### src/rtl/multi_lane_serial_popcount_pkg.sv
// Shared types and helpers for the multi-lane bit-serial ones counter.
// Optional abort support in the top is enabled by SERIAL_POPCOUNT_ABORT_EN.
package serial_popcount_pkg;

  typedef enum logic {
    IDLE = 1'b0,
    RUN  = 1'b1
  } state_e;

  localparam logic MODE_UNSIGNED = 1'b0;
  localparam logic MODE_BIPOLAR  = 1'b1;

  function automatic int cnt_width(input int frame_len);
    return $clog2(frame_len + 1);
  endfunction

endpackage

### src/rtl/multi_lane_serial_popcount_lane.sv
// One lane: ones counter with clear/increment and unsigned/bipolar result conversion.
// The result reflects the count including the bit accepted this cycle.
module serial_popcount_lane
  import serial_popcount_pkg::*;
#(
  parameter int FRAME_LEN = 6,
  parameter int CNT_W     = cnt_width(FRAME_LEN),
  parameter int OUT_W     = CNT_W + 1
) (
  input  logic             clk,
  input  logic             rst,
  input  logic             clr_i,
  input  logic             en_i,
  input  logic             bit_i,
  input  logic             mode_i,
  output logic [OUT_W-1:0] sum_o
);

  logic [CNT_W-1:0] ones_q;
  logic [CNT_W-1:0] ones_d;
  logic [CNT_W-1:0] base_s;
  logic             inc_s;

  // next ones count and its signed/unsigned view
  always_comb begin
    inc_s = en_i & bit_i;
    if (clr_i) begin
      base_s = {CNT_W{1'b0}};
    end else begin
      base_s = ones_q;
    end
    ones_d = base_s + {{(CNT_W-1){1'b0}}, inc_s};
    // 2*ones - FRAME_LEN stays within OUT_W because ones <= FRAME_LEN
    if (mode_i == MODE_BIPOLAR) begin
      sum_o = {ones_d, 1'b0} - OUT_W'(FRAME_LEN);
    end else begin
      sum_o = {1'b0, ones_d};
    end
  end

  // ones counter register
  always_ff @(posedge clk) begin
    if (rst) begin
      ones_q <= {CNT_W{1'b0}};
    end else begin
      ones_q <= ones_d;
    end
  end

endmodule

### src/rtl/multi_lane_serial_popcount.sv
// Multi-lane framed serial popcount: shared IDLE/RUN FSM and bit counter, per-lane counters.
// Define SERIAL_POPCOUNT_ABORT_EN to add the abort input that discards a frame in progress.
module multi_lane_serial_popcount
  import serial_popcount_pkg::*;
#(
  parameter int NUM_LANES = 4,
  parameter int FRAME_LEN = 6
) (
  input  logic                                   clk,
  input  logic                                   rst,
  input  logic                                   start,
  input  logic                                   bit_valid,
  input  logic [NUM_LANES-1:0]                   serial_in,
  input  logic                                   mode,
`ifdef SERIAL_POPCOUNT_ABORT_EN
  input  logic                                   abort,
`endif
  output logic                                   busy,
  output logic                                   valid,
  output logic [NUM_LANES*(cnt_width(FRAME_LEN)+1)-1:0] sum_out
);

  localparam int CNT_W = cnt_width(FRAME_LEN);
  localparam int OUT_W = CNT_W + 1;

  state_e                     state_q;
  logic [CNT_W-1:0]           bit_cnt_q;
  logic                       mode_q;
  logic                       busy_q;
  logic                       valid_q;
  logic [NUM_LANES*OUT_W-1:0] sum_q;
  logic [NUM_LANES*OUT_W-1:0] lane_sum_s;

  logic abort_s;
  logic start_acc_s;
  logic abort_run_s;
  logic accept_s;
  logic last_s;
  logic clr_s;

`ifdef SERIAL_POPCOUNT_ABORT_EN
  assign abort_s = abort;
`else
  assign abort_s = 1'b0;
`endif

  // frame control decode
  always_comb begin
    start_acc_s = (state_q == IDLE) && start && !abort_s;
    abort_run_s = (state_q == RUN) && abort_s;
    accept_s    = bit_valid && (((state_q == RUN) && !abort_s) || start_acc_s);
    last_s      = (state_q == RUN) && !abort_s && bit_valid &&
                  (bit_cnt_q == CNT_W'(FRAME_LEN - 1));
    clr_s       = start_acc_s || abort_run_s;
  end

  for (genvar g = 0; g < NUM_LANES; g++) begin : g_lane
    serial_popcount_lane #(
      .FRAME_LEN (FRAME_LEN),
      .CNT_W     (CNT_W),
      .OUT_W     (OUT_W)
    ) u_lane (
      .clk    (clk),
      .rst    (rst),
      .clr_i  (clr_s),
      .en_i   (accept_s),
      .bit_i  (serial_in[g]),
      .mode_i (mode_q),
      .sum_o  (lane_sum_s[g*OUT_W +: OUT_W])
    );
  end

  // FSM, bit counter and registered outputs
  always_ff @(posedge clk) begin
    if (rst) begin
      state_q   <= IDLE;
      bit_cnt_q <= {CNT_W{1'b0}};
      mode_q    <= MODE_UNSIGNED;
      busy_q    <= 1'b0;
      valid_q   <= 1'b0;
      sum_q     <= {(NUM_LANES*OUT_W){1'b0}};
    end else begin
      valid_q <= 1'b0;
      case (state_q)
        IDLE: begin
          if (start_acc_s) begin
            mode_q    <= mode;
            bit_cnt_q <= {{(CNT_W-1){1'b0}}, bit_valid};
            state_q   <= RUN;
            busy_q    <= 1'b1;
          end
        end
        RUN: begin
          if (abort_s) begin
            bit_cnt_q <= {CNT_W{1'b0}};
            state_q   <= IDLE;
            busy_q    <= 1'b0;
          end else if (last_s) begin
            sum_q     <= lane_sum_s;
            valid_q   <= 1'b1;
            bit_cnt_q <= {CNT_W{1'b0}};
            state_q   <= IDLE;
            busy_q    <= 1'b0;
          end else if (bit_valid) begin
            bit_cnt_q <= bit_cnt_q + {{(CNT_W-1){1'b0}}, 1'b1};
          end
        end
        default: begin
          state_q <= IDLE;
          busy_q  <= 1'b0;
        end
      endcase
    end
  end

  assign busy    = busy_q;
  assign valid   = valid_q;
  assign sum_out = sum_q;

endmodule

### config.mk
export PLATFORM = ihp-sg13g2
export DESIGN_NAME = multi_lane_serial_popcount
export DESIGN_NICKNAME = d
export VERILOG_FILES = /design/src/rtl/multi_lane_serial_popcount_pkg.sv /design/src/rtl/multi_lane_serial_popcount_lane.sv /design/src/rtl/multi_lane_serial_popcount.sv
export SDC_FILE = /design/constraint.sdc
export NUM_CORES = 1
export LEC_CHECK = 0
export ABC_AREA = 1
export BUFFER_PORTS_ARGS = -buffer_cell sg13g2_buf_1
export CORE_MARGIN = 30
export CORE_UTILIZATION = 50
export CTS_CLUSTER_SIZE = 8
export DETAILED_ROUTE_END_ITERATION = 6
export HOLD_SLACK_MARGIN = 0.06
export PLACE_DENSITY = 0.7
export SYNTH_ARGS = -nofsm -noshare
export SYNTH_HDL_FRONTEND = slang
export SYNTH_SLANG_ARGS = --single-unit
### constraint.sdc
create_clock -name clk -period 1.2 [get_ports clk]
set_input_delay 0.06 -clock clk [delete_from_list [all_inputs] [get_ports clk]]
set_output_delay 0.06 -clock clk [all_outputs]
set_load 0.02 [all_outputs]
==> qor.yml, run 1 <==
worst_hold_path:
  hold_start: "rst"
  whs_endpoint: "bit_cnt_q[0]"
  hold_path_depth: 2
  holdCritPathClass: "input port to flip-flop"
critical_path:
  r2r_slack_ps: 60
  crit_chain: "nand3_1 > nor3_2 > nand2_2 > nor2_2 > buf_8 > buf_2 > nand3_1 > nand2_1"
  arrival_ps: 1260
  path_common_cell: "nand3_1"
  critPathKind: "flip-flop to flip-flop"
  start_kind: "flip-flop"
  cp-end-kind: "flip-flop"
  slowest_delay_ps: 210
  crit_path_max_fanout: 4
  r2r_end: "sum_out[15]"
  worstRegToRegCells: 8
  cpMaxStageDelayCell: "dfrbpq_2"
  reg2reg_from: "state_q"
  cp_data_required_time_ps: 1320
yosys:
  ys_types: 26
  ys.flop_type: "dfrbpq_1"
  ys_seq_area_share_pct: 51.4
  synth_seq_cells: 35
  synth_area_leader_cell: "dfrbpq_1"
  netlist.area_leader.share_pct: 51.4
  synth.avg_cell_area_um2: 14.7
  synthCells: 227
  ys_top_cells_by_area: "dfrbpq_1, nand2_1, nand3_1, inv_1, nor2b_1"
  yosysMostFrequentCell: "nand2_1"
  synth_top_cells_by_count: "nand2_1, dfrbpq_1, inv_1"
  syn_area_um2: 3330
  yosysWarnings: 1
placed_design:
  io_buffers: 26
  post-dp-hpwl_mm: 4.87
  place.gp.congestion: 0.473
  dp_slack_ps: -5.23
sta:
  rsz0062_at_grt: "true"
  holdWs_ps: 107
  drv_fanout: 0
  finalWorstSetupSlack_ps: 57.6
  tightest_slew_ps: 201
  fmax_mhz: 875
  hold_viol: 0
  setup_viol: 0
  post-route-min-period_ps: 1140
  drv_slew: 0
  final.setup_skew_ps: 5.17
  max_slew_margin_pct: 92.0
  fin_crit_sh_pct: 95.2
global_routing:
  use_metal2_pct: 12.0
  grt-busiest-layer: "Metal2"
  overflow: 0
  grt_antenna_before_repair: 0
  use_metal3_pct: 6.56
  grt_max_degree: 9
  grt_use_total_pct: 4.49
  grt_pass1_vias: 1576
  metal4_usage_pct: 0
  grt_pass1_wl_mm: 9.74
final_layout:
  finalNetCount: 319
  synthToLayoutAreaGrowth_pct: 21.5
  drive_above_1_share_pct: 12.1
  fin_util_pct: 62.9
  n_antenna_cell: 0
drt:
  drt_iter0_drc: 92
  vias: 1561
  wl_per_cell_um: 20.0
  route.final.wire_length_mm: 6.27
  vias_per_cell: 4.99
  drc: 0
  ant_nets: 0
  drt_pass1_iterations: 4
floorplanning:
  dieHeight_um: 142
  dieArea_um2: 20100
  num_io_pins: 27
  core_um2: 6440
  die_w_um: 142
  initial_core_util_pct: 51.8
  tap_cells: 0
  rows: 21
clocking:
  clk_pin_slew_ps: 40
  clockBufferDepth: 2
  cts.sinks: 35
  cts-root-buf: "buf_4"
  cts_tree: "built"
  cts_made_buffers: 9
  clock_latency_ps: 230
  htreeDepth: 3
power_and_ir_drop:
  power.leakage_nw: 162
  seq_power_share_pct: 70.0
  clkPwrFrac_pct: 24.8
  finalPower_mw: 2.29
  powerDensity_nw_per_um2: 566
  combPwrFrac_pct: 5.1
  swShare_pct: 16.2
  max-vdd-ir-drop_mv: 6.49
  p_switching_mw: 0.372
  p_int_mw: 1.92
run:
  drv_cap: 0
outcome:
  outcome: "finished clean"
cell families after synthesis:
family | after synthesis | share of synthesized area (%)
AOI/OAI and AO/OA | 17 | 4.84
xor gates and xnor gates | 2 | 0.871
buffers and inverters | 32 | 6.86
DFF | 35 | 51.4
other | 1 | 0.218
and+or+nand+nor | 140 | 35.8
routing by layer:
| layer | wire length [um] | share of wire, % | up-vias |
|---|---|---|---|
| Metal3 | 2480 | 40 | 29 |
| Metal4 | 97 | 1.5 | 0 |
| Metal2 | 3690 | 59 | 657 |
| Metal5 | 0 | 0 | - |
| Metal1 | - | - | 875 |
repair_timing:
item,4_1_cts,5_1_grt
setup buffers,3,2
endpoints found under the setup margin,3,16
endpoints found under the hold margin,1,0
resized for setup,0,11
hold buffers,1,0
pin swaps,1,9
how the worst max path moves through the flow:
| stage | slack [ps] | end | from |
|---|---|---|---|
| after floorplan | 230 | sum_out[2] | state_q |
| final | 60 | sum_out[15] | state_q |
| after detailed placement | -5 | sum_out[10] | state_q |
| after CTS | 30 | sum_out[4] | state_q |
| after global routing | -30 | sum_out[3] | state_q |
| after global placement | -20 | sum_out[15] | state_q |
through the flow:
| step | setup TNS, ps | instances | instance area [um2] |
|---|---|---|---|
| floorplan | 0 | 261 | 3580 |
| global placement | -30.6 | 293 | 3770 |
| detailed placement | -8.34 | 293 | 3770 |
| CTS | 0 | 311 | 3970 |
| global route | -129 | 313 | 4050 |
| finish | 0 | 313 | 4050 |
layout by cell type (no fill, tap or decap), types with 3 or more instances in the layout:
cell type  instances
buf_2              3
nor3_2             3
a22oi_1            4
buf_1             36
nor2_1            12
inv_1             30
nand3_1           19
buf_4              9
a21oi_1            5
nand2_1           57
and2_1             3
tiehi             35
nand2_2            6
nor3_1             5
o21ai_1            8
dfrbpq_1          34
buf_8              3
nand4_1            3
nor2b_1           14
nor2_2             9
nand2b_1           7
power by group through the flow:
| stage | Sequential (mW) | Combinational, mW | Clock [mW] |
|---|---|---|---|
| 5_1_grt | 1.60 | 0.134 | 0.626 |
| 2_1_floorplan | 1.62 | 0.0790 | 0 |
| 6_report | 1.61 | 0.118 | 0.570 |
| 4_1_cts | 1.60 | 0.114 | 0.585 |
| 3_3_place_gp | 1.62 | 0.109 | 0 |
| 3_5_place_dp | 1.62 | 0.111 | 0 |
area by class of cell:
| class | instances | area [um2] |
|---|---|---|
| Clock buffer | 9 | 131 |
| Clock inverter | 5 | 27.2 |
| Fill cell | 361 | 2390 |
| Inverter | 27 | 151 |
| Multi-Input combinational cell | 159 | 1400 |
| Sequential cell | 35 | 1720 |
| Tie cell | 35 | 254 |
| Timing Repair Buffer | 43 | 376 |
flip-flops by register name, summed over array words and instances (netlist names):
name	flops
mode_q	1
valid	1
busy	1
g_lane.u_lane.ones_q	12
state_q	1
sum_out	16
bit_cnt_q	3
worst max-delay path: cells and delay by family (launching register included):
kind / cells / cell delay, ps
simple gates: 6 / 640
buf+inv: 2 / 190
flops: 1 / 210
No activity file was read; power rests on OpenSTA's default activity.
==> run 2, diff against run 1 <==
--- a/config.mk
+++ b/config.mk
@@ -6,13 +6,16 @@
 export NUM_CORES = 1
 export LEC_CHECK = 0
 export ABC_AREA = 1
-export BUFFER_PORTS_ARGS = -buffer_cell sg13g2_buf_1
+export BUFFER_PORTS_ARGS = -buffer_cell sg13g2_buf_4
+export CELL_PAD_IN_SITES_DETAIL_PLACEMENT = 1
+export CELL_PAD_IN_SITES_GLOBAL_PLACEMENT = 1
 export CORE_MARGIN = 30
-export CORE_UTILIZATION = 50
+export CORE_UTILIZATION = 45
 export CTS_CLUSTER_SIZE = 8
 export DETAILED_ROUTE_END_ITERATION = 6
+export GPL_TIMING_DRIVEN = 0
 export HOLD_SLACK_MARGIN = 0.06
-export PLACE_DENSITY = 0.7
+export PLACE_DENSITY = 0.8
 export SYNTH_ARGS = -nofsm -noshare
 export SYNTH_HDL_FRONTEND = slang
 export SYNTH_SLANG_ARGS = --single-unit
==> run 2 against run 1 <==
First-iteration DRC count up 1.1%. Clock-buffer cell count unchanged. The flow now finishes with violations (negative setup slack). Critical endpoint is now sum_out[14]. Routed wire length up 40%. Critical path type unchanged. Worst hold slack better by 66 ps. Setup slack worse by 160 ps. Clock skew up 0.96 ps. Design area up 16%. Sequential power about the same.
==> qor.yml, run 2 (synthesis gave the netlist of run 1 again) <==
critical_path:
  worstRegToRegCells: 11
  cpMaxStageDelayCell: "dfrbpq_2"
  crit_path_max_fanout: 4
  cp-end-kind: "flip-flop"
  r2r_slack_ps: -100
  slowest_delay_ps: 210
  start_kind: "flip-flop"
  cp_top_family: "simple AND/OR/NAND/NOR gates"
  critPathKind: "flip-flop to flip-flop"
  cp_data_required_time_ps: 1300
  r2r_end: "sum_out[14]"
  crit_chain: "nand3_1 > buf_2 > nor3_2 > nand2_2 > buf_1 > nor2_2 > buf_2 > nand2_1 > nor2_2 > nor2b_1 > nand2_1"
  crit_buf_inv: 3
  arrival_ps: 1400
  reg2reg_from: "state_q"
drt:
  drt_pass1_iterations: 4
  vias: 1824
  drc: 0
  ant_nets: 0
  vias_per_cell: 5.30
  route.metal4.wl_um: 241
  wl_per_cell_um: 25.5
  drt_iter0_drc: 93
  route.final.wire_length_mm: 8.77
  wl_metal2_mm: 5.31
  wl_metal3_mm: 3.23
global_routing:
  grt_pass1_vias: 1863
  grt_use_total_pct: 5.37
  grt_antenna_before_repair: 0
  overflow: 0
  grt_pass1_wl_mm: 12.8
  grt_max_degree: 9
power_and_ir_drop:
  swShare_pct: 17.4
  max-vdd-ir-drop_mv: 4.20
  power.leakage_nw: 138
  seq_power_share_pct: 67.9
  clkPwrFrac_pct: 24.6
  combPwrFrac_pct: 7.5
  p_switching_mw: 0.411
  finalPower_mw: 2.37
  p_int_mw: 1.96
  powerDensity_nw_per_um2: 503
worst_hold_path:
  holdCritPathClass: "input port to flip-flop"
  hold_start: "serial_in[1]"
  hold_path_depth: 5
  whs_endpoint: "g_lane[1].u_lane.ones_q[0]"
floorplanning:
  dieArea_um2: 21300
  die_w_um: 146
  tap_cells: 0
  initial_core_util_pct: 46.9
  rows: 22
  num_io_pins: 27
  core_um2: 7110
  dieHeight_um: 146
final_layout:
  final_cell_mix: "nand2_1, buf_4, tiehi"
  drive_above_1_share_pct: 27.6
  finalNetCount: 350
  fin_util_pct: 66.3
  final_common_cell: "nand2_1"
  largest_reg_flops: 16
  n_antenna_cell: 0
  synthToLayoutAreaGrowth_pct: 41.2
sta:
  finalWorstSetupSlack_ps: -97.6
  post-route-min-period_ps: 1300
  tightest_slew_ps: 237
  drv_fanout: 0
  holdWs_ps: 174
  fmax_mhz: 771
  final.setup_skew_ps: 6.12
  rsz0062_at_grt: "true"
  max_slew_margin_pct: 90.5
  setup_viol: 15
  hold_viol: 0
  drv_slew: 0
  fin_crit_sh_pct: 108
clocking:
  clock_latency_ps: 220
  cts_tree: "built"
  cts.sinks: 35
  clk_pin_slew_ps: 40
  htreeDepth: 3
  cts_made_buffers: 9
  cts-root-buf: "buf_4"
  clockBufferDepth: 2
placed_design:
  io_buffers: 26
  post-dp-hpwl_mm: 5.52
  dp_slack_ps: -251
  place.gp.congestion: 0.474
run:
  drv_cap: 0
outcome:
  violations: "negative setup slack"
  outcome: "finished with violations"
-- run 2: cell types whose count changed in the layout (fill, tap and decap cells not counted), moves of 4 or more --
cell,delta
inv_1,-4
buf_2,+6
nand2_2,+6
buf_1,-8
nand2_1,-6
buf_4,+27
nor2_1,-5
nor2_2,+5
-- run 2: worst max path at each step --
stage,endpoint,start,cells after the start
finish,sum_out[14],state_q,11
floorplan,sum_out[2],state_q,9
CTS,valid,state_q,11
global route,sum_out[2],state_q,12
global placement,sum_out[4],state_q,6
detailed placement,sum_out[7],state_q,10
-- run 2: tightest hold or removal path, cell delays in order --
cell and delay [ps]:
buf_4 60, nand2_1 40, nand2b_2 50, nand2_1 80, nor2_2 60
-- run 2: per-layer routing --
metal	track usage [%]	share of wire, %	vias up
Metal5	0	0	-
Metal2	14.6	60	847
Metal4	0	2.7	0
Metal1	-	-	943
Metal3	7.66	37	34
-- run 2: area by class of cell --
class | count | area, um2
Buffer | 5 | 102
Clock buffer | 9 | 131
Clock inverter | 5 | 27.2
Fill cell | 508 | 2400
Inverter | 27 | 161
Multi-Input combinational cell | 159 | 1460
Sequential cell | 35 | 1720
Tie cell | 35 | 254
Timing Repair Buffer | 69 | 862
-- run 2: power groups by stage --
stage               Combinational [mW]  Clock, mW  Sequential [mW]
floorplan                       0.0790          0             1.62
global placement                 0.125          0             1.62
detailed placement               0.131          0             1.62
CTS                              0.145      0.588             1.61
global route                     0.194      0.639             1.61
finish                           0.178      0.582             1.61
-- run 2: what timing repair did --
| item | 4_1_cts | 5_1_grt |
|---|---|---|
| hold buffers | 2 | 0 |
| pin swaps | 8 | 10 |
| endpoints found under the setup margin | 21 | 21 |
| setup buffers | 25 | 16 |
| endpoints found under the hold margin | 2 | 0 |
| gates resized for setup | 18 | 32 |
-- run 2: through the flow --
stage               std cells  TNS, ps  cell area, um2
global placement          287    -25.8            3960
global route              344    -2310            4710
detailed placement        292    -3680            4000
floorplan                 261        0            3580
finish                    344     -741            4710
CTS                       332   -0.376            4440
==> run 3, diff against run 2 <==
--- a/config.mk
+++ b/config.mk
@@ -10,12 +10,13 @@
 export CELL_PAD_IN_SITES_DETAIL_PLACEMENT = 1
 export CELL_PAD_IN_SITES_GLOBAL_PLACEMENT = 1
 export CORE_MARGIN = 30
-export CORE_UTILIZATION = 45
+export CORE_UTILIZATION = 35
 export CTS_CLUSTER_SIZE = 8
 export DETAILED_ROUTE_END_ITERATION = 6
 export GPL_TIMING_DRIVEN = 0
 export HOLD_SLACK_MARGIN = 0.06
-export PLACE_DENSITY = 0.8
+export PLACE_DENSITY_LB_ADDON = 0.1
+export SKIP_CTS_REPAIR_TIMING = 1
 export SYNTH_ARGS = -nofsm -noshare
 export SYNTH_HDL_FRONTEND = slang
 export SYNTH_SLANG_ARGS = --single-unit
==> run 3 against run 2 <==
The flow now finishes without violations. Sequential power barely moved. Via count is 13% lower. Routed wire length decreased by 18%. Clock power about the same. Clock-buffer cell count unchanged. Setup slack better by 150 ps. Global-route usage decreased by 1.3 points. Clock skew decreased by 0.64 ps. Worst hold slack lost 83 ps. Utilization down 18 points. Fmax rose by 13%. Combinational power shrank 13%. Critical path type unchanged. Largest cell class unchanged.
==> qor.yml, run 3 (synthesis gave the netlist of run 1 again) <==
critical_path:
  cpMaxStageDelayCell: "dfrbpq_2"
  start_kind: "flip-flop"
  arrival_ps: 1260
  reg2reg_from: "state_q"
  r2r_slack_ps: 50
  crit_chain: "nor2_2 > buf_1 > nor2b_1 > nand2_1 > nand2_1 > nor2b_1 > nor2_1 > nor2b_1 > nand2_1"
  crit_path_max_fanout: 4
  cp_data_required_time_ps: 1310
  critPathKind: "flip-flop to flip-flop"
  cp-end-kind: "flip-flop"
  slowest_delay_ps: 210
  crit_start: "state_q"
global_routing:
  grt_pass1_vias: 1632
  grt_antenna_before_repair: 0
  grt_max_degree: 9
  grt_pass1_wl_mm: 10.9
  overflow: 0
  grt_use_total_pct: 4.10
sta:
  finalWorstSetupSlack_ps: 49.6
  max_slew_margin_pct: 90.6
  fin_crit_sh_pct: 95.9
  rsz0062_at_grt: "true"
  setup_viol: 0
  final.setup_skew_ps: 5.48
  drv_slew: 0
  setup-tns-final_ps: 0
  fmax_mhz: 869
  hold_viol: 0
  drv_fanout: 0
  post-route-min-period_ps: 1150
  tightest_slew_ps: 236
clocking:
  clock_latency_ps: 230
  cts.sinks: 35
  cts-root-buf: "buf_4"
  cts_made_buffers: 9
  cts_tree: "built"
  clk_pin_slew_ps: 40
  htreeDepth: 3
  clockBufferDepth: 2
drt:
  drc: 0
  vias: 1589
  drt_iter0_drc: 63
  wl_per_cell_um: 22.4
  ant_nets: 0
  drt_pass1_iterations: 4
  route.final.wire_length_mm: 7.18
  vias_per_cell: 4.95
final_layout:
  largest_reg_flops: 16
  final_common_cell: "nand2_1"
  drive_above_1_share_pct: 24.3
  synthToLayoutAreaGrowth_pct: 33.1
  finalNetCount: 327
  n_antenna_cell: 0
  final_cell_mix: "nand2_1, buf_4, tiehi"
  stdcell_area_um2: 4440
power_and_ir_drop:
  power.leakage_nw: 286
  max-vdd-ir-drop_mv: 3.61
  p_int_mw: 1.95
  combPwrFrac_pct: 6.6
  p_switching_mw: 0.394
  swShare_pct: 16.8
  powerDensity_nw_per_um2: 528
  seq_power_share_pct: 68.6
  clkPwrFrac_pct: 24.9
floorplanning:
  core_um2: 9160
  tap_cells: 0
  dieHeight_um: 158
  rows: 25
  die_w_um: 158
  dieArea_um2: 24800
  initial_core_util_pct: 36.4
  num_io_pins: 27
worst_hold_path:
  holdCritPathClass: "input port to flip-flop"
  hold_start: "start"
placed_design:
  io_buffers: 26
  post-dp-hpwl_mm: 5.62
  place.gp.congestion: 0.477
  dp_slack_ps: -210
  place_area_um2: 4000
outcome:
  outcome: "finished clean"
run:
  drv_cap: 0
## run 3: cell count changes in the layout (fill, tap and decap cells not counted), moves of 2 or more
cell | previous run | this run
buf_1 | 28 | 13
inv_1 | 26 | 28
nand2_1 | 51 | 56
nor2_2 | 14 | 12
inv_2 | 5 | 3
buf_2 | 9 | 2
buf_16 | 3 | 1
nand2_2 | 12 | 7
nor2_1 | 7 | 9
## run 3: power by group through the flow
stage	logic [mW]	registers (mW)	clock network (mW)
after global routing	0.170	1.60	0.660
after detailed placement	0.130	1.62	0
after CTS	0.130	1.60	0.609
after floorplan	0.0790	1.62	0
after global placement	0.125	1.62	0
final	0.154	1.61	0.582
## run 3: worst paths after layout
path / cells after the start / to
min: 3 / state_q
max reg2reg: 9 / sum_out[6]
min reg2reg: 2 / sum_out[11]
max: 9 / sum_out[6]
## run 3: layout make-up
type,instances,area (um2)
plain buffers,5,102
clock buffers,9,131
clock inverters,5,27.2
fillers,667,4720
inverters,27,158
multi-input cells,159,1430
flip-flops and latches,35,1720
tie cells,35,254
repair buffers,46,622
## run 3: routing by layer
layer	routed length (um)	share of wire (%)	global-route usage [%]	vias up
Metal1	-	-	-	891
Metal2	3960	55	10.1	689
Metal3	3160	44	6.69	9
Metal4	62	0.86	0	0
Metal5	0	0	0	-
## run 3: worst max-delay path, delay by kind of cell (launching register included)
| kind | cells | cell delay [ps] |
|---|---|---|
| flops | 1 | 210 |
| simple gates | 8 | 730 |
| buf+inv | 1 | 110 |
## run 3: metrics by stage
step	hold WS [ps]	power (mW)	std cells	utilization, %
after global placement	217	1.75	287	43.2
after detailed placement	219	1.75	292	43.6
after global routing	72.2	2.43	321	48.5
after floorplan	118	1.70	261	-
after CTS	-32.7	2.34	306	45.3
final	90.6	2.34	321	48.5
